$ cat src/rtl/uart_pkg.sv
// Shared constants for the UART transmit arbiter: FSM state encoding and byte width.
package uart_pkg;

  localparam int UART_BYTE_W = 8;

  localparam logic [1:0] ST_IDLE = 2'd0;
  localparam logic [1:0] ST_XFER = 2'd1;
  localparam logic [1:0] ST_GAP  = 2'd2;

endpackage

$ cat src/rtl/uart_rr_arbiter.sv
// Combinational round-robin pick: the first requester at or after i_ptr (wrapping) wins.
module uart_rr_arbiter #(
  parameter int  p_requesters = 4,
  localparam int PW           = $clog2(p_requesters)
) (
  input  logic [p_requesters-1:0] i_req,
  input  logic [PW-1:0]           i_ptr,
  output logic [p_requesters-1:0] o_grant
);

  logic [PW-1:0] idx;

  // Scan from the farthest offset down so the nearest requester overwrites the rest.
  always_comb begin
    o_grant = '0;
    idx     = '0;
    for (int off = p_requesters - 1; off >= 0; off--) begin
      idx = PW'((int'(i_ptr) + off) % p_requesters);
      if (i_req[idx]) begin
        o_grant      = '0;
        o_grant[idx] = 1'b1;
      end
    end
  end

endmodule

$ cat src/rtl/uart_tx_arbiter.sv
// Packet-granular round-robin arbiter sharing one UART transmitter among byte streams.
// Optional stall timeout with grant revocation: define UART_TX_ARBITER_TIMEOUT_EN.
module uart_tx_arbiter
  import uart_pkg::*;
#(
  parameter int p_requesters = 4,
  parameter int p_gap        = 2,
  parameter int p_timeout    = 1024
) (
  input  logic                                clk,
  input  logic                                rst,
  input  logic [p_requesters-1:0]             ip_valid,
  input  logic [p_requesters-1:0]             ip_last,
  input  logic [UART_BYTE_W*p_requesters-1:0] ip_data,
  output logic [p_requesters-1:0]             op_ready,
  output logic [p_requesters-1:0]             orp_grant,
  output logic                                o_tx_valid,
  output logic [UART_BYTE_W-1:0]              o8_tx_data,
  input  logic                                i_tx_ready,
  output logic                                or_timeout
);

  localparam int         PW       = $clog2(p_requesters);
  localparam logic [7:0] GAP_LAST = (p_gap > 0) ? 8'(p_gap - 1) : 8'd0;

  logic [1:0]              st_q, st_d;
  logic [p_requesters-1:0] grant_q, grant_d;
  logic [p_requesters-1:0] rr_win;
  logic [PW-1:0]           ptr_q, ptr_d;
  logic [7:0]              gap_q, gap_d;
  logic                    sel_valid, sel_last;
  logic [UART_BYTE_W-1:0]  sel_data;
  logic                    in_xfer, xfer, xfer_last, stall_expired;

  uart_rr_arbiter #(
    .p_requesters(p_requesters)
  ) u_rr (
    .i_req  (ip_valid),
    .i_ptr  (ptr_q),
    .o_grant(rr_win)
  );

  always_comb begin
    sel_valid = 1'b0;
    sel_last  = 1'b0;
    sel_data  = '0;
    for (int k = 0; k < p_requesters; k++) begin
      if (grant_q[k]) begin
        sel_valid = ip_valid[k];
        sel_last  = ip_last[k];
        sel_data  = ip_data[k*UART_BYTE_W +: UART_BYTE_W];
      end
    end
  end

  assign in_xfer    = (st_q == ST_XFER);
  assign o_tx_valid = in_xfer & sel_valid;
  assign o8_tx_data = in_xfer ? sel_data : '0;
  assign op_ready   = in_xfer ? (grant_q & {p_requesters{i_tx_ready}}) : '0;
  assign orp_grant  = grant_q;
  assign xfer       = o_tx_valid & i_tx_ready;
  assign xfer_last  = xfer & sel_last;

`ifdef UART_TX_ARBITER_TIMEOUT_EN
  localparam int            TW       = $clog2(p_timeout + 1);
  localparam logic [TW-1:0] TO_LIMIT = TW'(p_timeout);

  logic [TW-1:0] stall_q, stall_d;
  logic          timeout_q, timeout_d;

  assign stall_expired = in_xfer && !xfer && ((stall_q + 1'b1) == TO_LIMIT);

  always_comb begin
    stall_d   = '0;
    timeout_d = stall_expired;
    if (in_xfer && !xfer && !stall_expired) stall_d = stall_q + 1'b1;
  end

  always_ff @(posedge clk or posedge rst) begin
    if (rst) begin
      stall_q   <= '0;
      timeout_q <= 1'b0;
    end else begin
      stall_q   <= stall_d;
      timeout_q <= timeout_d;
    end
  end

  assign or_timeout = timeout_q;
`else
  assign stall_expired = 1'b0;
  // Always low here; p_timeout only sizes the optional stall counter.
  assign or_timeout    = (p_timeout < 0);
`endif

  always_comb begin
    st_d    = st_q;
    grant_d = grant_q;
    ptr_d   = ptr_q;
    gap_d   = gap_q;
    case (st_q)
      ST_IDLE: begin
        if (|ip_valid) begin
          grant_d = rr_win;
          st_d    = ST_XFER;
          for (int k = 0; k < p_requesters; k++) begin
            if (rr_win[k]) ptr_d = PW'((k + 1) % p_requesters);
          end
        end
      end
      ST_XFER: begin
        if (xfer_last || stall_expired) begin
          grant_d = '0;
          gap_d   = '0;
          st_d    = (p_gap == 0) ? ST_IDLE : ST_GAP;
        end
      end
      ST_GAP: begin
        if (gap_q == GAP_LAST) begin
          gap_d = '0;
          st_d  = ST_IDLE;
        end else begin
          gap_d = gap_q + 1'b1;
        end
      end
      default: begin
        st_d    = ST_IDLE;
        grant_d = '0;
      end
    endcase
  end

  always_ff @(posedge clk or posedge rst) begin
    if (rst) begin
      st_q    <= ST_IDLE;
      grant_q <= '0;
      ptr_q   <= '0;
      gap_q   <= '0;
    end else begin
      st_q    <= st_d;
      grant_q <= grant_d;
      ptr_q   <= ptr_d;
      gap_q   <= gap_d;
    end
  end

endmodule

$ cat config.mk
export PLATFORM = ihp-sg13g2
export DESIGN_NAME = uart_tx_arbiter
export DESIGN_NICKNAME = d
export VERILOG_FILES = /design/src/rtl/uart_pkg.sv /design/src/rtl/uart_rr_arbiter.sv /design/src/rtl/uart_tx_arbiter.sv
export SDC_FILE = /design/constraint.sdc
export NUM_CORES = 1
export LEC_CHECK = 0
export BUFFER_PORTS_ARGS = -buffer_cell sg13g2_buf_2
export CAP_MARGIN = 20
export CORE_ASPECT_RATIO = 1.75
export CORE_UTILIZATION = 30
export CTS_CLUSTER_DIAMETER = 120
export CTS_CLUSTER_SIZE = 5
export DETAILED_ROUTE_END_ITERATION = 8
export PLACE_DENSITY_LB_ADDON = 0.12
export SLEW_MARGIN = 20
export SYNTH_ARGS = -nofsm -noshare
export SYNTH_HDL_FRONTEND = slang
export SYNTH_SLANG_ARGS = --single-unit
export TNS_END_PERCENT = 5
$ cat constraint.sdc
create_clock -name clk -period 2.55 [get_ports clk]
set_input_delay 0.255 -clock clk [delete_from_list [all_inputs] [get_ports clk]]
set_output_delay 0.255 -clock clk [all_outputs]
set_load 0.1 [all_outputs]
==> metrics.md, run 1 <==
| Metric | Value |
|---|---|
| Result of the run | `finished clean` |
| Initial standard-cell utilization of the core | `31.5%` |
| Path type of the worst setup path | `flip-flop to output port` |
| Count of different cell masters after synthesis | `24` |
| Number of cell instances on the worst register-to-register path | `7` |
| Clock root cell | `sg13g2_buf_4` |
| Drc violations | `0` |
| Top layer in use | `Metal4` |
| FF-to-FF Start | `orp_grant[3]$_DFFE_PP0P_` |
| Core Rows | `29` |
| Largest stage delay on the critical path | `270 ps` |
| Total routed wire length on the Metal2 layer | `between 3000 and 4000 µm` |
| Sinks on the clock net | `16` |
| Number of nets in the finished design | `approximately 290` |
| Well tap count | `0` |
| Area delta synth->final | `27.8%` |
| Fillers | `between 400 and 500` |
| Syn. warnings | `1` |
| Share of total power in sequential cells | `31.1%` |
| Count of input and output buffers | `between 50 and 60` |
| Metal3 wire length | `2630 µm` |
| Area of all sequential standard cells | `just under 800 µm²` |
| Clk network pwr share | `under 10%` |
| Relative max-transition margin | `90.6%` |
| Metal4 WL post-DR | `around 42 µm` |
| Fraction of layout instances using a drive strength above 1 | `27.2%` |
| Leading cell type by number of instances after synthesis | `sg13g2_nor2_1` |
| Worst reg2reg endpoint | `gap_q[4]$_DFFE_PP0P_` |
| Max Clock Freq | `slightly above 600 MHz` |
| Element type at the critical path end | `output port` |
| Clock tree from TritonCTS | `built` |
| Lkg Pwr | `around 270 nW` |
| Via count of the first global-routing pass | `1374` |
| Comb power frac | `between 60% and 70%` |
| Core Region | `slightly above 0.007 mm²` |
| Via-per-instance ratio | `a little under 6` |
| Initial antenna violation count | `0` |
| Quantity of hold-fixing buffers added after cts | `0` |
| Post-route standard cell area excluding fillers | `approximately 0.0029 mm²` |
| Netlist Area Pre-Place | `~0.0022 mm²` |
| Height of the die | `around 150 µm` |
| Critical path's slowest cell | `sg13g2_nand2_1` |
| Worst hold path endpoint | `gap_q[7]$_DFFE_PP0P_` |
| Cell taking the most area after synthesis | `sg13g2_dfrbpq_1` |
| Maximum fanout count along the critical path | `8` |
| Initial detailed-routing violation count | `93` |
| List of cells traversed by the critical path | `nor2b_1 > nand2_1 > o21ai_1 > buf_2` |
| Clock buffers created by TritonCTS | `5` |
| Setup Fix Bufs, Post-CTS | `0` |
| Unrepaired setup endpoints after global routing | `false` |
| Half-perimeter wire length after placement | `around 5100 µm` |
| Synthesis-stage register bit count | `16` |
| Antenna cell count | `0` |
| Dpl cell area | `between 0.002 and 0.003 mm²` |
| Minimum period implied by the final worst setup slack | `between 1500 and 2000 ps` |
| Worst-margin pin slew | `around 240 ps` |
| Slack of the worst reg-to-reg path | `about 1200 ps` |
| Final Max Slew Viols | `0` |
| Number of max-fanout violations in the final report | `0` |
| Worst VDD drop | `4.78 mV` |
| Wire length of the first global-routing pass | `a little under 9000 µm` |
| Setup-violating endpoint count in the final report | `0` |
| Final period utilization | `between 60% and 70%` |
| Total Die Area | `about 0.015 mm²` |
| Mean area per synthesized cell | `between 10 and 15 µm²` |
| Chip Width | `100 µm` |
| Pwr Total | `between 1.5 and 2 mW` |
| Wire length after detailed routing | `6050 µm` |
| Top cell type's share of synthesized area | `between 30% and 40%` |
| Internal power consumption | `a little over 0.8 mW` |
| All-layer global routing usage | `5.58%` |
| Buffer levels on the longest clock path | `2` |
| Clock slew at the register clock pins of the worst setup and hold paths | `about 40 ps` |
| Hold Path Cell Cnt | `1` |
| Power density over the cells | `between 600 and 700 mW/mm²` |
| Smallest hold slack | `between 300 and 400 ps` |
| Worst Path Required | `between 2000 and 2500 ps` |
| Total overflow reported by the global router | `0` |
| Portion of the post-synthesis area used by sequential elements | `around a third` |
| I/O pin total | `61` |
| Arrival time at the worst endpoint | `between 1000 and 1500 ps` |
| Class of the worst hold path | `flip-flop to flip-flop` |
| Insertion delay of the later-clocked pin in the worst-skew pair | `180 ps` |
| Area contributors post-synth | `sg13g2_dfrbpq_1 (35%), sg13g2_o21ai_1 (8.5%), sg13g2_nor2_1 (7.5%)` |
| Switching Power | `a little over 0.9 mW` |
| Number of hold violations in the final report | `0` |
| Final weighted congestion in routability-driven placement | `~0.45` |
| Synth Net Count | `between 200 and 250` |
| Number of instances in the synthesized netlist | `178` |
| Launch instance of the worst min-delay path | `gap_q[7]$_DFFE_PP0P_` |
| Top cells by count, synth | `sg13g2_nor2_1 (23), sg13g2_o21ai_1 (21), sg13g2_nand3_1 (17)` |
| Pin count of the biggest net entering global routing | `9` |
| CTS HTree Levels | `2` |
| Share of the core filled with cells | `~40%` |
| Area taken by multi-input logic gates | `0.00129 mm²` |
| Top flip-flop cell by instance count after synthesis | `sg13g2_dfrbpq_1` |
| Number of nets with antenna violations after detailed routing | `0` |
| Element type at the critical path start | `flip-flop` |
| Count of TritonRoute iterations in the first routing pass | `4` |
| Clock Skew | `3.53 ps` |
| Average wire per cell in the routed design | `24.6 µm` |
| Aggregate negative setup slack | `0 ps` |
| Switching portion of total power | `between 50 and 60%` |
| Reported max-cap violation count | `0` |
| Vias post-DR | `1447` |
| Total of cells resized after clock tree synthesis | `0` |
[placed cells by master (no fill, tap or decap), drive strengths merged]
cell and n:
nor4 1, o21ai 21, nand2 11, tielo 1
xor2 1, nand3 17, inv 15, a21oi 12
a221oi 3, nor2b 9, nand3b 2, dfrbpq 16
nor2 23, nand4 3, a21o 2, mux2 2
nor3 7, a22oi 14, nand2b 5, and2 5
buf 76
[flip-flops by register name (all words and copies together) (netlist names)]
name / cells
gap_q: 8
st_q: 2
orp_grant: 4
ptr_q: 2
[how the worst max path moves through the flow]
stage | end | from | cells after the start
after floorplan | o8_tx_data[0] | orp_grant[1]$_DFFE_PP0P_ | 6
after global placement | o8_tx_data[5] | st_q[0]$_DFFE_PP0P_ | 4
after detailed placement | o8_tx_data[4] | st_q[0]$_DFFE_PP0P_ | 4
after CTS | o8_tx_data[4] | st_q[0]$_DFFE_PP0P_ | 4
after global routing | o8_tx_data[4] | st_q[0]$_DFFE_PP0P_ | 4
final | o8_tx_data[4] | st_q[0]$_DFFE_PP0P_ | 4
[routing by layer]
metal | vias up | GRT usage (%)
Metal1 | 776 | -
Metal2 | 657 | 14.8
Metal3 | 14 | 8.16
Metal4 | 0 | 0
Metal5 | - | 0
[cells by family (layout without fill, tap and decap cells)]
kind of cell,after synthesis,after routing,synth area share (%)
muxes,2,2,1.62
other,1,1,0.324
AOI/OAI and AO/OA,52,52,23.3
and+or+nand+nor,83,83,32.2
buffers and inverters,23,91,6.90
DFF,16,16,35.0
xor gates and xnor gates,1,1,0.649
[final cells by class]
cell class / instances / area share (%)
Clock buffer: 5 / 2.54
Inverter: 15 / 2.86
Multi-Input combinational cell: 138 / 45.2
Sequential cell: 16 / 27.4
Tie cell: 1 / 0.254
Timing Repair Buffer: 71 / 21.8
[through the flow]
step	worst slack [ps]	instances
floorplan	530	178
global placement	1170	241
detailed placement	1130	241
CTS	923	246
global route	813	246
finish	937	246
[critical path: cells and delay by family (launching register included)]
family | cells | cell delay [ps]
and+or+nand+nor | 2 | 510
DFF | 1 | 250
AOI/OAI and AO/OA | 1 | 160
buffers and inverters | 1 | 250
[power groups by stage]
stage	Clock (mW)	Sequential [mW]	Combinational (mW)
floorplan	0	0.616	0.750
global placement	0	0.543	1.07
detailed placement	0	0.543	1.06
CTS	0.135	0.538	1.07
global route	0.147	0.551	1.13
finish	0.131	0.538	1.06
No activity file was read; power rests on OpenSTA's default activity.
==> run 2: changes to the inputs <==
--- a/config.mk
+++ b/config.mk
@@ -5,6 +5,7 @@
 export SDC_FILE = /design/constraint.sdc
 export NUM_CORES = 1
 export LEC_CHECK = 0
+export ABC_AREA = 1
 export BUFFER_PORTS_ARGS = -buffer_cell sg13g2_buf_2
 export CAP_MARGIN = 20
 export CORE_ASPECT_RATIO = 1.75
==> constraint.sdc (replaced) <==
create_clock -name clk -period 1.5 [get_ports clk]
set_input_delay 0.15 -clock clk [delete_from_list [all_inputs] [get_ports clk]]
set_output_delay 0.15 -clock clk [all_outputs]
set_load 0.1 [all_outputs]
==> run 2 against run 1 <==
  * Combinational power is 93% lower
  * Highest routed layer unchanged
  * Final area rose by 12%
  * Via count is 17% higher
  * Clock power increased by 65%
  * Flip-flop and latch count unchanged
  * Area after synthesis is 15% higher
  * Critical path depth up 4
  * Cell count up 24%
  * Setup slack worse by 830 ps
==> metrics.md, run 2 <==
| Metric | Value |
|---|---|
| Result of the run | `finished clean` |
| Insertion delay of the later-clocked pin in the worst-skew pair | `180 ps (about the same)` |
| Clock root cell | `sg13g2_buf_4` |
| Final worst slack | `107 ps (-830 ps)` |
| Final Max Slew Viols | `0 (unchanged)` |
| Wire length of the first global-routing pass | `10900 µm (+22%)` |
| All-layer global routing usage | `6.15% (+0.57 points)` |
| Element type at the critical path start | `flip-flop` |
| Largest Register | `gap_q` |
| Average wire per cell in the routed design | `23.6 µm (-4.1%)` |
| Top flip-flop cell by instance count after synthesis | `sg13g2_dfrbpq_1` |
| Most common cell after layout, fill and taps aside | `sg13g2_nand2_1` |
| FF-to-FF Start | `ptr_q[1]$_DFFE_PP0P_` |
| Height of the die | `157 µm (+5.4%)` |
| Max Clock Freq | `slightly above 700 MHz` |
| Mean area per synthesized cell | `11.0 µm² (-13%)` |
| Maximum fanout count along the critical path | `8 (unchanged)` |
| Worst slack at placement | `272 ps (-857 ps)` |
| Worst-margin pin slew | `311 ps (+74.8 ps)` |
| Synth Net Count | `277 (+25%)` |
| Initial antenna violation count | `0 (unchanged)` |
| Placed cell count | `301 (+25%)` |
| Clock slew at the register clock pins of the worst setup and hold paths | `40 ps (about the same)` |
| Unrepaired setup endpoints after global routing | `false` |
| Aggregate negative setup slack | `0 ps (unchanged)` |
| Leading cell type by number of instances after synthesis | `sg13g2_nand2_1` |
| Final weighted congestion in routability-driven placement | `0.455 (+1.4%)` |
| Sinks on the clock net | `16 (unchanged)` |
| Class of the worst hold path | `input port to async pin` |
| Element type at the critical path end | `output port` |
| Pin count of the biggest net entering global routing | `9 (unchanged)` |
| Buffer levels on the longest clock path | `2 (unchanged)` |
| Worst Path Required | `1350 ps (-950 ps)` |
| Number of hold violations in the final report | `0 (unchanged)` |
| Clock buffers created by TritonCTS | `5 (unchanged)` |
| Total overflow reported by the global router | `0 (unchanged)` |
| Power density over the cells | `261 mW/mm² (-57%)` |
| Number of nets in the finished design | `351 (+21%)` |
| Clock Skew | `1.43 ps (-2.10 ps)` |
| Synthesis-stage register bit count | `16 (unchanged)` |
| Core Rows | `31 (+6.9%)` |
| Count of TritonRoute iterations in the first routing pass | `4 (unchanged)` |
| Fraction of layout instances using a drive strength above 1 | `24.5% (-2.7 points)` |
| Netlist Area Pre-Place | `0.00257 mm² (+15%)` |
| Relative max-transition margin | `87.6% (-3.0 points)` |
| Lkg Pwr | `316 nW (+16%)` |
| Well tap count | `0 (unchanged)` |
| Number of nets with antenna violations after detailed routing | `0 (unchanged)` |
| Number of instances in the synthesized netlist | `234 (+31%)` |
| Core Region | `0.00816 mm² (+15%)` |
| Reported max-cap violation count | `0 (unchanged)` |
| Count of input and output buffers | `59 (unchanged)` |
| Path type of the worst setup path | `flip-flop to output port` |
| Area contributors post-synth | `sg13g2_dfrbpq_1 (31%), sg13g2_nand2_1 (21%), sg13g2_a21oi_1 (8.8%)` |
| Final non-filler cell total | `306 (+24%)` |
| Origin of the worst setup path | `orp_grant[0]$_DFFE_PP0P_` |
| Setup-violating endpoint count in the final report | `0 (unchanged)` |
| Smallest hold slack | `306 ps (+3.43 ps)` |
| Initial detailed-routing violation count | `103 (+11%)` |
| Initial standard-cell utilization of the core | `31.5% (-0.037 points)` |
| Top library cells by usage in the layout, fill and taps aside | `sg13g2_nand2_1 (73), sg13g2_buf_2 (57), sg13g2_inv_1 (26)` |
| Number of max-fanout violations in the final report | `0 (unchanged)` |
| Cell taking the most area after synthesis | `sg13g2_dfrbpq_1` |
| Clock tree from TritonCTS | `built` |
| Final period utilization | `approximately 93%` |
| Via count of the first global-routing pass | `1583 (+15%)` |
| Wire length after detailed routing | `7210 µm (+19%)` |
| Chip Width | `105 µm (+4.6%)` |
| Syn. warnings | `1 (unchanged)` |
| Arrival time at the worst endpoint | `1240 ps (-120 ps)` |
| Number of flip-flops in the largest register | `8 (unchanged)` |
| Drc violations | `0 (unchanged)` |
| Area delta synth->final | `25.1%` |
| Worst VDD drop | `4.24 mV (-11%)` |
| Minimum period implied by the final worst setup slack | `1390 ps` |
| Total Die Area | `0.0165 mm² (+10%)` |
| I/O pin total | `61 (unchanged)` |
| Antenna cell count | `0 (unchanged)` |
| Top cells by count, synth | `sg13g2_nand2_1 (73), sg13g2_inv_1 (27), sg13g2_a21oi_1 (25), sg13g2_o21ai_1 (25), sg13g2_nor2_1 (19)` |
| Top cell type's share of synthesized area | `30.6% (-4.5 points)` |
| Half-perimeter wire length after placement | `6230 µm (+23%)` |
| Count of different cell masters after synthesis | `25 (+4.2%)` |
| Portion of the post-synthesis area used by sequential elements | `30.6% (-4.5 points)` |
| Via-per-instance ratio | `5.51 (-6.3%)` |
| CTS HTree Levels | `2 (unchanged)` |
| Vias post-DR | `1687 (+17%)` |
==> run 2: metrics by stage <==
step | util, % | area (µm²) | power [mW]
after global routing | 39.4 | 3210 | 0.872
after global placement | 38.3 | 3120 | 0.625
after detailed placement | 38.3 | 3120 | 0.625
final | 39.4 | 3210 | 0.836
after CTS | 39.2 | 3200 | 0.842
after floorplan | - | 2580 | 0.579
==> run 2: kinds of logic after synthesis <==
group / Yosys count / synth area share, %
simple gates: 128 / 39.7
compound gates: 53 / 19.1
buf+inv: 36 / 10.3
flops: 16 / 30.6
other cells: 1 / 0.283
==> run 2: area by class of cell <==
type / instances / area (µm²)
tie: 1 / 7.26
sequential: 16 / 784
timing repair buffer: 74 / 655
clock buffer: 5 / 72.6
multi-input combinational: 181 / 1520
fill: 568 / 4950
inverter: 29 / 167
==> run 2: worst max-delay path, stage by stage (launching register included) <==
cell and delay (ps):
sg13g2_dfrbpq_1 230, sg13g2_inv_4 40, sg13g2_nor2_2 80, sg13g2_buf_1 200, sg13g2_nand2_1 80, sg13g2_nand2_1 40
sg13g2_o21ai_1 50, sg13g2_a21oi_1 90, sg13g2_buf_2 230
==> run 2: worst paths after layout <==
kind	endpoint	slack, ps	cells past startpoint
max in group asynchronous	gap_q[3]$_DFFE_PP0P_	930	3
worst max register to register	orp_grant[0]$_DFFE_PP0P_	270	8
worst min-delay path	ptr_q[1]$_DFFE_PP0P_	310	2
min in group clk	gap_q[1]$_DFFE_PP0P_	310	2
worst min register to register	gap_q[1]$_DFFE_PP0P_	310	2
worst max-delay path	o8_tx_data[2]	110	8
==> run 2: metal layers <==
layer / wire [µm] / up-vias / GRT usage (%) / part of all wire [%]
Metal4: 185 / 0 / 0 / 2.6
Metal2: 4750 / 737 / 19.6 / 66
Metal1: - / 919 / - / -
Metal3: 2280 / 31 / 6.67 / 32
Metal5: 0 / - / 0 / 0
==> run 2: power breakdown <==
part           internal (mW)  switching (mW)
logic                 0.0339          0.0361
clock network          0.122          0.0943
registers              0.550               0
==> run 2: repair_timing <==
action,4_1_cts,5_1_grt
hold buffers,0,0
gates resized for setup,0,3
setup buffers,0,0
setup endpoints to repair,0,3
==> run 3: changes to the inputs <==
==> constraint.sdc (replaced) <==
create_clock -name clk -period 1.5 [get_ports clk]
set_input_delay 0.075 -clock clk [delete_from_list [all_inputs] [get_ports clk]]
set_output_delay 0.075 -clock clk [all_outputs]
set_load 0.1 [all_outputs]
==> run 3 against run 2 <==
  * Flip-flop and latch count unchanged
  * Clock power increased by 4%
  * Highest routed layer unchanged
  * Cell count decreased by 0.65%
  * Global-route usage increased by 0.070 points
  * Count of clock-buffer cells in the layout unchanged
  * Sequential share of layout area increased by 0.21 points
  * Fmax increased by 4.3%
==> metrics.md, run 3 (synthesized netlist as in run 2, its figures left out) <==
| Metric | Value |
|---|---|
| All-layer global routing usage | `6.22% (+0.070 points)` |
| Core Rows | `31 (unchanged)` |
| Sinks on the clock net | `16 (unchanged)` |
| Final worst slack | `164 ps (+56.9 ps)` |
| Fillers | `576 (+1.4%)` |
| Core Region | `0.00816 mm² (unchanged)` |
| Average wire per cell in the routed design | `24.2 µm (+2.8%)` |
| Lkg Pwr | `317 nW (+0.18%)` |
| Total of cells resized after clock tree synthesis | `0 (unchanged)` |
| FF-to-FF Start | `orp_grant[1]$_DFFE_PP0P_` |
| Total Die Area | `0.0165 mm² (unchanged)` |
| Dpl cell area | `0.00311 mm² (-0.46%)` |
| Element type at the critical path end | `output port` |
| Result of the run | `finished clean` |
| Clock slew at the register clock pins of the worst setup and hold paths | `40 ps (about the same)` |
| CTS HTree Levels | `2 (unchanged)` |
| Aggregate negative setup slack | `0 ps (unchanged)` |
| Number of hold violations in the final report | `0 (unchanged)` |
| Vias post-DR | `1712 (+1.5%)` |
| Pin count of the biggest net entering global routing | `9 (unchanged)` |
| Number of cell instances on the worst register-to-register path | `9 (+1)` |
| Number of nets in the finished design | `349 (-0.57%)` |
| Final weighted congestion in routability-driven placement | `0.475 (+4.4%)` |
| Half-perimeter wire length after placement | `6290 µm (+0.93%)` |
| Share of the core filled with cells | `39.0% (-0.33 points)` |
| Number of nets with antenna violations after detailed routing | `0 (unchanged)` |
| Metal4 WL post-DR | `238 µm (+29%)` |
| Path type of the worst setup path | `flip-flop to output port` |
| Worst Path Required | `1420 ps (+70 ps)` |
| Initial detailed-routing violation count | `154 (+50%)` |
| Initial antenna violation count | `0 (unchanged)` |
| Total routed wire length on the Metal2 layer | `4800 µm (+1.1%)` |
| Placed cell count | `299 (-0.66%)` |
| Final period utilization | `89.1% (-3.8 points)` |
| Final Max Slew Viols | `0 (unchanged)` |
| Unrepaired setup endpoints after global routing | `false` |
| Max Clock Freq | `748 MHz (+4.3%)` |
| Top library cells by usage in the layout, fill and taps aside | `sg13g2_nand2_1 (73), sg13g2_buf_2 (59), sg13g2_inv_1 (27)` |
| Setup-violating endpoint count in the final report | `0 (unchanged)` |
| Reported max-cap violation count | `0 (unchanged)` |
| Number of flip-flops in the largest register | `8 (unchanged)` |
| Setup Fix Bufs, Post-CTS | `0 (unchanged)` |
| Chip Width | `105 µm (unchanged)` |
| Quantity of hold-fixing buffers added after cts | `0 (unchanged)` |
| Clock tree from TritonCTS | `built` |
| Smallest hold slack | `143 ps (-163 ps)` |
| Area delta synth->final | `24.0%` |
| Power density over the cells | `265 mW/mm² (+1.8%)` |
| Metal3 wire length | `2330 µm (+2.3%)` |
| Height of the die | `157 µm (unchanged)` |
| Worst setup path endpoint | `o8_tx_data[6]` |
| Final non-filler cell total | `304 (-0.65%)` |
| Worst slack at placement | `244 ps (-28.3 ps)` |
| Most common cell after layout, fill and taps aside | `sg13g2_nand2_1` |
| Arrival time at the worst endpoint | `1260 ps (+20 ps)` |
| Slack of the worst reg-to-reg path | `240 ps (-30 ps)` |
| Fraction of layout instances using a drive strength above 1 | `24.3% (-0.17 points)` |
| Worst reg2reg endpoint | `gap_q[1]$_DFFE_PP0P_` |
| Worst-margin pin slew | `307 ps (-4.45 ps)` |
| Antenna cell count | `0 (unchanged)` |
| Clock buffers created by TritonCTS | `5 (unchanged)` |
| Worst VDD drop | `3.47 mV (-18%)` |
| Drc violations | `0 (unchanged)` |
| Maximum fanout count along the critical path | `8 (unchanged)` |
| Minimum period implied by the final worst setup slack | `1340 ps (-56.9 ps)` |
| Largest Register | `gap_q` |
| Origin of the worst setup path | `orp_grant[1]$_DFFE_PP0P_` |
| Via count of the first global-routing pass | `1563 (-1.3%)` |
| Element type at the critical path start | `flip-flop` |
| Clock Skew | `3.85 ps (+2.42 ps)` |
| Count of TritonRoute iterations in the first routing pass | `4 (unchanged)` |
| Number of max-fanout violations in the final report | `0 (unchanged)` |
| Wire length after detailed routing | `7370 µm (+2.1%)` |
| Post-route standard cell area excluding fillers | `0.00318 mm² (-0.85%)` |
| Class of the worst hold path | `input port to async pin` |
| Pwr Total | `0.844 mW (+0.96%)` |
| Total overflow reported by the global router | `0 (unchanged)` |
| Via-per-instance ratio | `5.63 (+2.1%)` |
| Count of input and output buffers | `59 (unchanged)` |
| Wire length of the first global-routing pass | `11000 µm (+1.5%)` |
| Clock root cell | `sg13g2_buf_4` |
| Initial standard-cell utilization of the core | `31.5% (unchanged)` |
| Relative max-transition margin | `87.8% (+0.18 points)` |
| Buffer levels on the longest clock path | `2 (unchanged)` |
| I/O pin total | `61 (unchanged)` |
| Well tap count | `0 (unchanged)` |
| Insertion delay of the later-clocked pin in the worst-skew pair | `180 ps (about the same)` |
[run 3: cell types whose count changed in the layout (fill, tap and decap cells not counted)]
cell | before | now
sg13g2_buf_1 | 15 | 13
sg13g2_buf_2 | 57 | 59
sg13g2_buf_4 | 7 | 5
sg13g2_inv_1 | 26 | 27
sg13g2_inv_2 | 2 | 1
[run 3: routing by layer]
metal / vias to the layer above / GRT usage (%) / part of all wire, %
Metal1: 915 / - / -
Metal2: 759 / 20.3 / 65
Metal3: 38 / 6.41 / 32
Metal4: 0 / 0 / 3.2
Metal5: - / 0 / 0
[run 3: report_power, final]
group / internal, mW / switching, mW
clock: 0.122 / 0.102
sequential: 0.549 / 0
combinational: 0.0339 / 0.0365
[run 3: how the worst min path moves through the flow]
stage                                    start              endpoint  slack [ps]  depth (start not counted)
after global routing                       rst  ptr_q[1]$_DFFE_PP0P_         160                          2
after floorplan           gap_q[1]$_DFFE_PP0P_  gap_q[1]$_DFFE_PP0P_         280                          2
after CTS                                  rst  ptr_q[0]$_DFFE_PP0P_         150                          2
after detailed placement  gap_q[1]$_DFFE_PP0P_  gap_q[1]$_DFFE_PP0P_         310                          2
final                                      rst  ptr_q[0]$_DFFE_PP0P_         140                          2
after global placement    gap_q[1]$_DFFE_PP0P_  gap_q[1]$_DFFE_PP0P_         320                          2
[run 3: layout make-up]
cell class | count | area [µm²] | area share (%)
clock buffer | 5 | 72.6 | 2.28
inverter | 29 | 165 | 5.19
multi-input combinational | 181 | 1520 | 47.9
sequential | 16 | 784 | 24.6
tie | 1 | 7.26 | 0.228
timing repair buffer | 72 | 630 | 19.8
[run 3: worst max-delay path: stages, from the launching register on]
cell	delay, ps
sg13g2_dfrbpq_1	250
sg13g2_nor2_2	160
sg13g2_buf_1	170
sg13g2_nand2_1	80
sg13g2_nand2_1	40
sg13g2_o21ai_1	60
sg13g2_a21oi_1	80
sg13g2_buf_2	230
